$ cat config.mk
export PLATFORM = asap7
export DESIGN_NAME = counter_sequencer
export DESIGN_NICKNAME = d
export VERILOG_FILES = /design/src/rtl/counter_sequencer.sv
export SDC_FILE = /design/constraint.sdc
export NUM_CORES = 1
export LEC_CHECK = 0
export BUFFER_PORTS_ARGS = -buffer_cell BUFx4_ASAP7_75t_R
export CAP_MARGIN = 25
export CORE_MARGIN = 1
export CORE_UTILIZATION = 55
export CORNER = WC
export DETAILED_ROUTE_END_ITERATION = 10
export GPL_ROUTABILITY_DRIVEN = 0
export PLACE_DENSITY = 0.88
export SETUP_SLACK_MARGIN = 20.0
export SYNTH_ARGS = -nofsm -noshare
export SYNTH_HDL_FRONTEND = slang
export SYNTH_SLANG_ARGS = --single-unit
$ cat constraint.sdc
# times in ps, capacitances in fF
create_clock -name clk -period 770 [get_ports clk]
set_clock_uncertainty 20 [all_clocks]
set_input_delay 231 -clock clk [delete_from_list [all_inputs] [get_ports clk]]
set_output_delay 231 -clock clk [all_outputs]
set_load 5 [all_outputs]
$ cat src/rtl/counter_sequencer.sv
`timescale 1ns/1ps
// Run-control FSM and count register stepped by an internal prescaler tick.
// Optional auto-reload at terminal count when CNT_SEQ_AUTORELOAD_EN is defined.
module counter_sequencer #(
    parameter int WIDTH    = 4,
    parameter int PRESCALE = 50000000,
    parameter int PS_W     = 26
) (
    input  logic             clk,
    input  logic             rst,
    input  logic             start,
    input  logic             pause,
    input  logic             stop,
    input  logic             load,
    input  logic [WIDTH-1:0] load_val,
    input  logic             dir,
    input  logic [WIDTH-1:0] limit,
`ifdef CNT_SEQ_AUTORELOAD_EN
    input  logic             auto_reload,
`endif
    output logic [WIDTH-1:0] count,
    output logic             tick,
    output logic             busy,
    output logic             done,
    output logic [1:0]       state
);

    typedef enum logic [1:0] {
        IDLE  = 2'b00,
        RUN   = 2'b01,
        PAUSE = 2'b10,
        DONE  = 2'b11
    } state_t;

    localparam logic [PS_W-1:0] PS_LAST = PS_W'(PRESCALE - 1);

    state_t           state_q;
    logic [PS_W-1:0]  ps_q;
    logic [WIDTH-1:0] count_q;
    logic             tick_q;
    logic [WIDTH-1:0] next_count;
    logic             reload;

    // NOTE: always_comb assigns every output on every path, so no latch is inferred.
    always_comb begin
        next_count = dir ? count_q + WIDTH'(1) : count_q - WIDTH'(1);
    end

`ifdef CNT_SEQ_AUTORELOAD_EN
    assign reload = auto_reload;
`else
    assign reload = 1'b0;
`endif

    // NOTE: sequential state uses non-blocking assignments so all registers
    // update together from the values sampled at the same edge.
    always_ff @(posedge clk or posedge rst) begin
        if (rst) begin
            state_q <= IDLE;
            ps_q    <= '0;
            count_q <= '0;
            tick_q  <= 1'b0;
        end else begin
            tick_q <= 1'b0;
            unique case (state_q)
                IDLE: begin
                    // stop and pause outrank start/load even though they do nothing here
                    if (!stop && !pause) begin
                        if (start) begin
                            state_q <= RUN;
                            ps_q    <= '0;
                        end else if (load) begin
                            count_q <= load_val;
                        end
                    end
                end
                RUN: begin
                    if (stop) begin
                        state_q <= IDLE;
                    end else if (pause) begin
                        state_q <= PAUSE;
                    end else if (ps_q == PS_LAST) begin
                        ps_q   <= '0;
                        tick_q <= 1'b1;
                        if (next_count == limit && reload) begin
                            count_q <= load_val;
                        end else begin
                            count_q <= next_count;
                            if (next_count == limit) begin
                                state_q <= DONE;
                            end
                        end
                    end else begin
                        ps_q <= ps_q + PS_W'(1);
                    end
                end
                PAUSE: begin
                    if (stop) begin
                        state_q <= IDLE;
                    end else if (!pause) begin
                        if (start) begin
                            state_q <= RUN;
                        end else if (load) begin
                            count_q <= load_val;
                        end
                    end
                end
                DONE: begin
                    if (stop) begin
                        state_q <= IDLE;
                    end else if (!pause) begin
                        if (start) begin
                            state_q <= RUN;
                            count_q <= load_val;
                            ps_q    <= '0;
                        end else if (load) begin
                            count_q <= load_val;
                        end
                    end
                end
            endcase
        end
    end

    assign count = count_q;
    assign tick  = tick_q;
    assign state = state_q;
    assign busy  = (state_q == RUN);
    assign done  = (state_q == DONE);

endmodule

==> flow_summary.rst, run 1 <==
.. list-table::
   :header-rows: 1

   * - Metric
     - Value
   * - Run status
     - completed
   * - First-pass detailed-route iteration total
     - 3
   * - Synth warnings
     - 1
   * - Number of instances in the synthesized netlist
     - 221
   * - Path class of the lowest-slack min-delay path
     - reg2reg
   * - Cell count of the worst reg-to-reg path
     - 7
   * - Simple-Gate Fraction of Synth Area
     - 0.2162
   * - Largest driver fanout on the critical path
     - 9
   * - Clock latency on the worst-skew pair
     - 75 ps
   * - I/O pin total
     - 24
   * - Total clock buffers created by CTS
     - 5
   * - Via count of the first global-routing pass
     - 2,095
   * - Required time at the endpoint of the critical path
     - 797 ps
   * - H-tree depth
     - 2
   * - Dominant combinational cell family by area after synthesis
     - compound AO/OA/AOI/OAI gates
   * - Hold Buf Count CTS
     - 0
   * - Final nets
     - 289
   * - Max-slew violation count
     - 0
   * - Wire length of the first global-routing pass
     - 912 microns
   * - Drt initial violations
     - 51
   * - Synthesized flop and latch total
     - 33
   * - Compound-gate portion of the synthesized area
     - 0.2238
   * - Average footprint of a synthesized cell
     - 0.1391 sq um
   * - Fin Setup TNS
     - 0 ps
   * - Detailed-route via count
     - 2,187
   * - Sequential cell area
     - 12.51 sq um
   * - Endpoint with the worst hold slack
     - count[2]
   * - Worst relative slew slack
     - 0.3013
   * - Slew of the pin with the lowest slew margin
     - 223.6 ps
   * - Clock tree root driver cell
     - BUFx2
   * - Overall overflow remaining after global route
     - 0
   * - Worst slack at placement
     - 104.3 ps
   * - Worst hold start
     - count[2]
   * - DIE WIDTH
     - 9.477 microns
   * - Count of unique library cells instantiated by Yosys
     - 30
   * - Category of the critical setup timing path
     - reg2reg
   * - Layout Utilization
     - 0.6637
   * - Initial cell density of the core
     - 0.5702
   * - Cts repair resizes
     - 0
   * - Biggest cell delay along the critical path
     - 124 ps
   * - # Post-CTS Setup Buffers
     - 0
   * - Synth area leaders
     - DFFASRHQNx1 (41%), OAI21x1 (6.4%), AO21x1 (4.8%), OR3x1 (4.8%), OR4x1 (4.3%)
   * - CTS clock-pin slew for the worst setup and hold paths
     - 42 ps
   * - Count of nets left with antenna violations after detail routing
     - 0
   * - Clock period minus final worst setup slack
     - 675.5 ps
   * - Arrival time reported for the critical path endpoint
     - 702 ps
   * - Antenna Cells
     - 0
   * - Total cell area at the placement stage
     - 35.18 sq um
   * - Buffers from clock root to sink, at most
     - 2
   * - Core ar.
     - 53.93 sq um
   * - Kind of cell adding the most delay to the critical path
     - simple AND/OR/NAND/NOR gates
   * - Crit-path cells
     - OR5x1 > OR3x1 > OR3x1 > OR4x1 > OR3x1 > XOR2x2 > AND2x2
   * - Die area
     - 89.81 sq um
   * - Area growth syn-to-layout
     - 16.41%
   * - HPWL reported at the end of detailed placement
     - 398.3 microns
   * - Number of buffer and inverter instances along the worst setup path
     - 0
   * - Commonest cells after routing, fill and taps aside
     - DFFASRHQNx1 (33), TIEHIx1 (33), BUFx4 (23)
   * - Fillers
     - 285
   * - R2R Path Start
     - ps_q[1]
   * - Post-route DRC
     - 0
   * - Die Span Y
     - 9.477 microns
   * - All-Layer GR Usage
     - 0.07934
   * - Crit share post-route
     - 0.8773
   * - Most Frequent Cell on Critical Path
     - OR3x1
   * - Fraction of the yosys area taken by sequential cells
     - 0.4068
   * - Max Clock Freq
     - 1480 MHz
   * - Cell area after technology mapping
     - 30.75 sq um
   * - Post-synth top area share
     - 0.4068
   * - Finished layout cell area
     - 35.79 sq um
   * - MaxCap Viol Count
     - 0
   * - Dominant cell type by area after synthesis
     - DFFASRHQNx1
   * - Share of post-route cells with drive strength above 1
     - 0.2894
   * - Worst reg2reg path endpoint
     - ps_q[21]
   * - Post-layout total power
     - 149.8 uW
   * - Parity-gate share of the synthesized area counting xor and xnor cells
     - 0.07349
   * - Detailed-route vias per instance
     - 6.688
   * - Clock tree from TritonCTS
     - done
   * - Setup slack on the worst flop-to-flop path
     - 94 ps
   * - Total wire length after detailed routing
     - 532 microns
   * - Kind of launch point of the worst setup path
     - flip-flop
   * - Maximum number of pins on one net before global-route repair
     - 34
   * - Wire length per cell
     - 1.627 microns
   * - Adder-cell area share of the yosys netlist
     - 0.006638
   * - CP max stage cell
     - DFFASRHQNx1
   * - Setup violation total in the final timing report
     - 0
   * - Cell depth of the worst hold path
     - 1
   * - Peak ir drop on the vdd network
     - 0.001233 V
   * - Power density cells
     - 4186 mW/mm^2
   * - # clock sinks
     - 33
   * - CP endpoint kind
     - flip-flop
   * - Total number of placement rows
     - 27
   * - Footprint of the multi-input gates
     - 15.99 sq um
   * - Least setup slack across all paths after layout
     - 94.49 ps
   * - Count of input and output buffers
     - 23
   * - RSZ-0062 raised after global routing
     - no
   * - Final hold violation count
     - 0
   * - Standby leakage power
     - 0.3515 uW
   * - Worst path depth
     - 7
logic make-up (layout without fill, tap and decap cells):
kind of cell / count (synthesis) / count (layout)
AND/OR/NAND/NOR: 73 / 73
AO/OA/AOI/OAI: 62 / 62
buffers and inverters: 37 / 57
flip-flops: 33 / 33
XOR/XNOR: 14 / 14
adder cells (fa/ha/maj): 1 / 1
other: 1 / 33
report_power, final:
group	switching (uW)	internal [uW]	total, uW
clock network	12.0	9.56	21.5
logic	37.1	38.8	76.2
registers	11.6	40.5	52.1
worst max-delay path by stage:
stage / from / to / slack [ps]
floorplan: ps_q[0] / ps_q[19] / 127
global placement: dir / state[1] / 111
detailed placement: ps_q[1] / ps_q[21] / 104
CTS: ps_q[1] / ps_q[21] / 97
global route: ps_q[1] / ps_q[21] / 81
finish: ps_q[1] / ps_q[21] / 94
worst register-to-register path: cells and delay by family (launching register included):
kind / cells / stage delay [ps]
xor+xnor: 1 / 56
flops: 1 / 124
simple gates: 6 / 449
cell usage after synthesis:
cell	count
TIEHIx1	1
BUFx3	2
DFFASRHQNx1	33
OR5x1	2
OR4x1	13
OA22x2	1
OR2x2	5
AO222x2	2
NOR2x1	6
AO22x1	2
FAx1	1
XNOR2x1	1
OA21x2	10
OA211x2	4
OR3x1	17
XOR2x2	7
AOI22x1	1
NAND2x1	8
INVx1	23
AND4x1	1
BUFx6f	2
OAI21x1	17
AOI221x1	1
BUFx2	10
AOI21x1	3
AND2x2	9
AND3x1	12
AO21x1	17
XNOR2x2	6
AO32x1	4
through the flow:
stage,cells,hold slack [ps]
final,327,77.97
after global routing,327,82.52
after CTS,327,78.09
after detailed placement,320,78.56
after global placement,320,79.23
after floorplan,253,69.59
registers in the layout, summed over array words and instances, names as in the netlist:
register	cells
count	4
ps_q	26
state	2
tick	1
per-layer routing:
metal,part of all wire,GRT usage,wire length (microns)
M3,0.51,0.1644,272
M2,0.37,0.1721,197
M5,0.036,0.02658,19
M6,0,0,0
M4,0.079,0.02313,42
M7,0,0,0
area by class of cell:
| class | instances | area share |
|---|---|---|
| clock buffers | 7 | 0.01711 |
| inverters | 23 | 0.02851 |
| multi-input cells | 150 | 0.4468 |
| flip-flops and latches | 33 | 0.3495 |
| well taps | 54 | 0.04399 |
| tie cells | 33 | 0.04033 |
| repair buffers | 27 | 0.07373 |
Power figures use the tool's default switching activity.
==> run 2, diff against run 1 <==
--- a/constraint.sdc
+++ b/constraint.sdc
@@ -5,2 +5,2 @@
 set_output_delay 231 -clock clk [all_outputs]
-set_load 5 [all_outputs]
+set_load 1 [all_outputs]
==> flow_summary.rst, run 2 (synthesis gave the netlist of run 1 again) <==
.. list-table::
   :header-rows: 1

   * - Metric
     - Value
   * - Cts repair resizes
     - 0
   * - Top register by number of flip-flops
     - ps_q
   * - Total clock buffers created by CTS
     - 5
   * - CP max stage cell
     - DFFASRHQNx1
   * - Max Clock Freq
     - 1406 MHz
   * - # clock sinks
     - 33
   * - Power density cells
     - 4071 mW/mm^2
   * - Crit path capture
     - busy
   * - Arrival time reported for the critical path endpoint
     - 460 ps
   * - Clock tree from TritonCTS
     - done
   * - Area growth syn-to-layout
     - 16.50%
   * - H-tree depth
     - 2
   * - Clock latency on the worst-skew pair
     - 80 ps
   * - Worst reg2reg path endpoint
     - ps_q[21]
   * - Buffers from clock root to sink, at most
     - 2
   * - Detailed-route vias per instance
     - 6.887
   * - RSZ-0062 raised after global routing
     - no
   * - Biggest cell delay along the critical path
     - 125 ps
   * - Share of post-route cells with drive strength above 1
     - 0.2894
   * - Run status
     - completed
   * - Setup slack on the worst flop-to-flop path
     - 82 ps
   * - DIE WIDTH
     - 9.477 microns
   * - Peak ir drop on the vdd network
     - 0.001035 V
   * - First-pass detailed-route iteration total
     - 3
   * - Kind of launch point of the worst setup path
     - flip-flop
   * - Clock tree root driver cell
     - BUFx2
   * - Setup violation total in the final timing report
     - 0
   * - Drt initial violations
     - 50
   * - Crit share post-route
     - 0.9240
   * - I/O pin total
     - 24
   * - Clock period minus final worst setup slack
     - 711.4 ps
   * - Post-layout total power
     - 145.8 uW
   * - Wire length of the first global-routing pass
     - 918 microns
   * - Wire length per cell
     - 1.697 microns
   * - Via count of the first global-routing pass
     - 2,035
   * - # Post-CTS Setup Buffers
     - 0
   * - R2R Path Start
     - ps_q[1]
   * - Overall overflow remaining after global route
     - 0
   * - CTS clock-pin slew for the worst setup and hold paths
     - 48 ps
   * - Slew of the pin with the lowest slew margin
     - 230.6 ps
   * - Final nets
     - 288
   * - HPWL reported at the end of detailed placement
     - 408.7 microns
   * - MaxCap Viol Count
     - 0
   * - Post-route DRC
     - 0
   * - Initial cell density of the core
     - 0.5702
   * - Count of input and output buffers
     - 23
   * - Smallest hold slack
     - 77.77 ps
   * - Total number of placement rows
     - 27
   * - Path class of the lowest-slack min-delay path
     - reg2reg
   * - Largest driver fanout on the critical path
     - 10
   * - Die area
     - 89.81 sq um
   * - Category of the critical setup timing path
     - reg2out
   * - Required time at the endpoint of the critical path
     - 519 ps
   * - Finished layout cell area
     - 35.82 sq um
   * - Crit-path cells
     - INVx1 > NAND2x1 > INVx1 > BUFx4
   * - Origin of the worst setup path
     - state[0]
   * - Total wire length after detailed routing
     - 555 microns
   * - Fin Setup TNS
     - 0 ps
   * - CP endpoint kind
     - primary output
   * - Cell count of the worst reg-to-reg path
     - 7
   * - Die Span Y
     - 9.477 microns
   * - Number of buffer and inverter instances along the worst setup path
     - 3
   * - Total cell area at the placement stage
     - 35.11 sq um
   * - Final hold violation count
     - 0
   * - Kind of cell adding the most delay to the critical path
     - buffers and inverters
   * - Standby leakage power
     - 0.3524 uW
   * - Hold Buf Count CTS
     - 0
   * - Max-slew violation count
     - 0
   * - All-Layer GR Usage
     - 0.08022
   * - Worst relative slew slack
     - 0.2795
   * - Most Frequent Cell on Critical Path
     - INVx1
   * - Maximum number of pins on one net before global-route repair
     - 34
   * - Core ar.
     - 53.93 sq um
   * - Commonest cells after routing, fill and taps aside
     - DFFASRHQNx1 (33), TIEHIx1 (33), BUFx4 (23)
   * - Flip-flop count of the largest register after layout
     - 26
   * - Antenna Cells
     - 0
   * - Detailed-route via count
     - 2,252
   * - Worst path depth
     - 4
   * - Count of nets left with antenna violations after detail routing
     - 0
[run 2: cell count changes in the layout (fill, tap and decap cells not counted), sizes merged]
| cell | previous run | this run |
|---|---|---|
| INV | 23 | 25 |
| BUF | 34 | 32 |
[run 2: stage by stage]
step	utilization	setup slack, ps	cells
floorplan	-	127.2	253
global placement	0.6510	111.2	319
detailed placement	0.6510	98.65	319
CTS	0.6642	57.69	327
global route	0.6642	43.54	327
finish	0.6642	58.55	327
[run 2: report_power, final]
part / switching, uW / total, uW / internal, uW
sequential: 11.9 / 52.4 / 40.4
combinational: 30.5 / 69.1 / 38.3
clock: 14.0 / 24.3 / 10.3
[run 2: cell type report]
| class | count | area, sq um |
|---|---|---|
| Sequential cell | 33 | 12.51 |
| Tap cell | 54 | 1.575 |
| Clock buffer | 6 | 0.5686 |
| Tie cell | 33 | 1.443 |
| Clock inverter | 2 | 0.1458 |
| Multi-Input combinational cell | 150 | 15.99 |
| Fill cell | 285 | 18.11 |
| Inverter | 23 | 1.021 |
| Timing Repair Buffer | 26 | 2.566 |
[run 2: routing by layer]
layer,vias to the layer above,share of wire,GRT usage,wire [microns]
M3,123,0.52,0.1658,288
M4,27,0.077,0.02590,43
M1,839,-,-,-
M6,0,0,0,0
M5,0,0.038,0.02997,21
M7,-,0,0,0
M2,1263,0.36,0.1694,202
[run 2: worst min path at each step]
stage	startpoint	end	slack (ps)	depth (start not counted)
after floorplan	count[2]	count[2]	70	1
after global placement	count[2]	count[2]	79	1
after detailed placement	count[2]	count[2]	81	1
after CTS	count[2]	count[2]	80	1
after global routing	count[2]	count[2]	84	1
final	count[2]	count[2]	78	1
==> run 3, diff against run 2 <==
CELL_PAD_IN_SITES_DETAIL_PLACEMENT = 2   (was not set)
CELL_PAD_IN_SITES_GLOBAL_PLACEMENT = 2   (was not set)
CORE_UTILIZATION = 40   (was 55)
PLACE_DENSITY = 0.92   (was 0.88)
==> flow_summary.rst, run 3 (synthesis gave the netlist of run 1 again) <==
.. list-table::
   :header-rows: 1

   * - Metric
     - Value
   * - Clock latency on the worst-skew pair
     - 79 ps
   * - Largest driver fanout on the critical path
     - 13
   * - Standby leakage power
     - 0.3556 uW
   * - Sequential cell area
     - 12.51 sq um
   * - Clock network fraction of design power
     - 0.191
   * - RSZ-0062 raised after global routing
     - no
   * - Routed M2 length
     - 261 microns
   * - Overall overflow remaining after global route
     - 0
   * - Crit-path cells
     - NAND2x1 > INVx1 > BUFx4
   * - Flip-flop count of the largest register after layout
     - 26
   * - Biggest cell delay along the critical path
     - 164 ps
   * - Max-slew violation count
     - 0
   * - DIE WIDTH
     - 10.77 microns
   * - Maximum number of pins on one net before global-route repair
     - 34
   * - Detailed-route via count
     - 2,303
   * - Slew of the pin with the lowest slew margin
     - 229.6 ps
   * - Clock period minus final worst setup slack
     - 694.5 ps
   * - Clock tree from TritonCTS
     - done
   * - Count of nets left with antenna violations after detail routing
     - 0
   * - Path class of the lowest-slack min-delay path
     - reg2reg
   * - I/O pin total
     - 24
   * - # clock sinks
     - 33
   * - Final hold violation count
     - 0
   * - Smallest hold slack
     - 82.78 ps
   * - Switching share of power
     - 0.3810
   * - Sw Pwr
     - 57.83 uW
   * - Drt initial violations
     - 52
   * - Layout Utilization
     - 0.4825
   * - Antenna Cells
     - 0
   * - Required time at the endpoint of the critical path
     - 519 ps
   * - Wire length on M4
     - 57 microns
   * - Share of post-route cells with drive strength above 1
     - 0.2894
   * - Peak ir drop on the vdd network
     - 0.001132 V
   * - Total cell area at the placement stage
     - 35.40 sq um
   * - Max Clock Freq
     - 1440 MHz
   * - Die Span Y
     - 10.77 microns
   * - First-pass detailed-route iteration total
     - 3
   * - H-tree depth
     - 2
   * - CP max stage cell
     - DFFASRHQNx1
   * - Area growth syn-to-layout
     - 17.88%
   * - Wire length per cell
     - 2.083 microns
   * - All-Layer GR Usage
     - 0.07997
   * - Commonest cells after routing, fill and taps aside
     - DFFASRHQNx1 (33), TIEHIx1 (33), BUFx4 (23)
   * - Category of the critical setup timing path
     - reg2out
   * - Worst relative slew slack
     - 0.2826
   * - Buffers from clock root to sink, at most
     - 2
   * - HPWL reported at the end of detailed placement
     - 519.5 microns
   * - Total wire length after detailed routing
     - 702 microns
   * - Initial cell density of the core
     - 0.4094
   * - Post-layout total power
     - 151.8 uW
   * - Footprint of the multi-input gates
     - 15.99 sq um
   * - Sequential fraction of design power
     - 0.355
   * - Crit share post-route
     - 0.9019
   * - Logic gate share of total power
     - 0.454
   * - MaxCap Viol Count
     - 0
   * - Final nets
     - 288
   * - Wire length of the first global-routing pass
     - 1.142 mm
   * - Setup violation total in the final timing report
     - 0
   * - Die area
     - 115.9 sq um
   * - # Post-CTS Setup Buffers
     - 0
   * - Clock tree root driver cell
     - BUFx2
   * - Hold Buf Count CTS
     - 0
   * - Fin Setup TNS
     - 0 ps
   * - Count of input and output buffers
     - 23
   * - Run status
     - completed
   * - Post-route DRC
     - 0
   * - Total number of placement rows
     - 32
   * - CTS clock-pin slew for the worst setup and hold paths
     - 55 ps
   * - Core ar.
     - 75.12 sq um
   * - Via count of the first global-routing pass
     - 2,210
   * - Arrival time reported for the critical path endpoint
     - 443 ps
   * - Top register by number of flip-flops
     - ps_q
   * - M3 WL post-DR
     - 367 microns
   * - Detailed-route vias per instance
     - 6.834
   * - Cell depth of the worst hold path
     - 1
   * - CP endpoint kind
     - primary output
   * - Power density cells
     - 4188 mW/mm^2
   * - Fillers
     - 490
   * - Kind of launch point of the worst setup path
     - flip-flop
   * - Total clock buffers created by CTS
     - 5
   * - Cts repair resizes
     - 0
   * - Internal Dissipation
     - 93.60 uW
   * - Cell count of the worst reg-to-reg path
     - 7
   * - Finished layout cell area
     - 36.25 sq um
-- run 3: cell type report --
type                       count  share of cell area
tie                           33             0.03982
clock buffer                   8             0.02333
sequential                    33              0.3451
timing repair buffer          26             0.07080
tap                           64             0.05149
inverter                      23             0.02816
multi-input combinational    150              0.4413
-- run 3: path summary, 6_finish.rpt --
| path | start | to | slack [ps] |
|---|---|---|---|
| max in group asynchronous | rst | ps_q[4] | 480 |
| hold reg to reg | count[2] | count[2] | 83 |
| min in group asynchronous | rst | count[1] | 190 |
| setup / recovery | state[1] | busy | 76 |
| hold / removal | count[2] | count[2] | 83 |
| setup reg to reg | ps_q[1] | ps_q[21] | 81 |
-- run 3: critical path, delay by kind of cell (launching register included) --
kind | cells | cell delay [ps]
buf+inv | 2 | 127
flops | 1 | 164
simple gates | 1 | 71
-- run 3: power groups by stage --
stage	registers [uW]	clock network, uW	logic (uW)
after detailed placement	54.8	0	68.9
final	54.0	29.0	68.8
after floorplan	51.6	0	56.2
after CTS	53.9	29.2	69.1
after global routing	55.0	30.3	72.4
after global placement	54.3	0	66.9
-- run 3: per-stage QoR --
step                      worst slack (ps)  cells
after floorplan                      127.2    253
after global placement               109.9    329
after detailed placement             92.36    329
after CTS                            73.97    337
after global routing                 55.15    337
final                                75.54    337
-- run 3: per-layer routing --
layer,track usage,part of all wire,up-vias
M1,-,-,838
M4,0.02439,0.081,19
M3,0.1681,0.52,120
M6,0,0,0
M2,0.1771,0.37,1326
M5,0.01901,0.021,0
M7,0,0,-
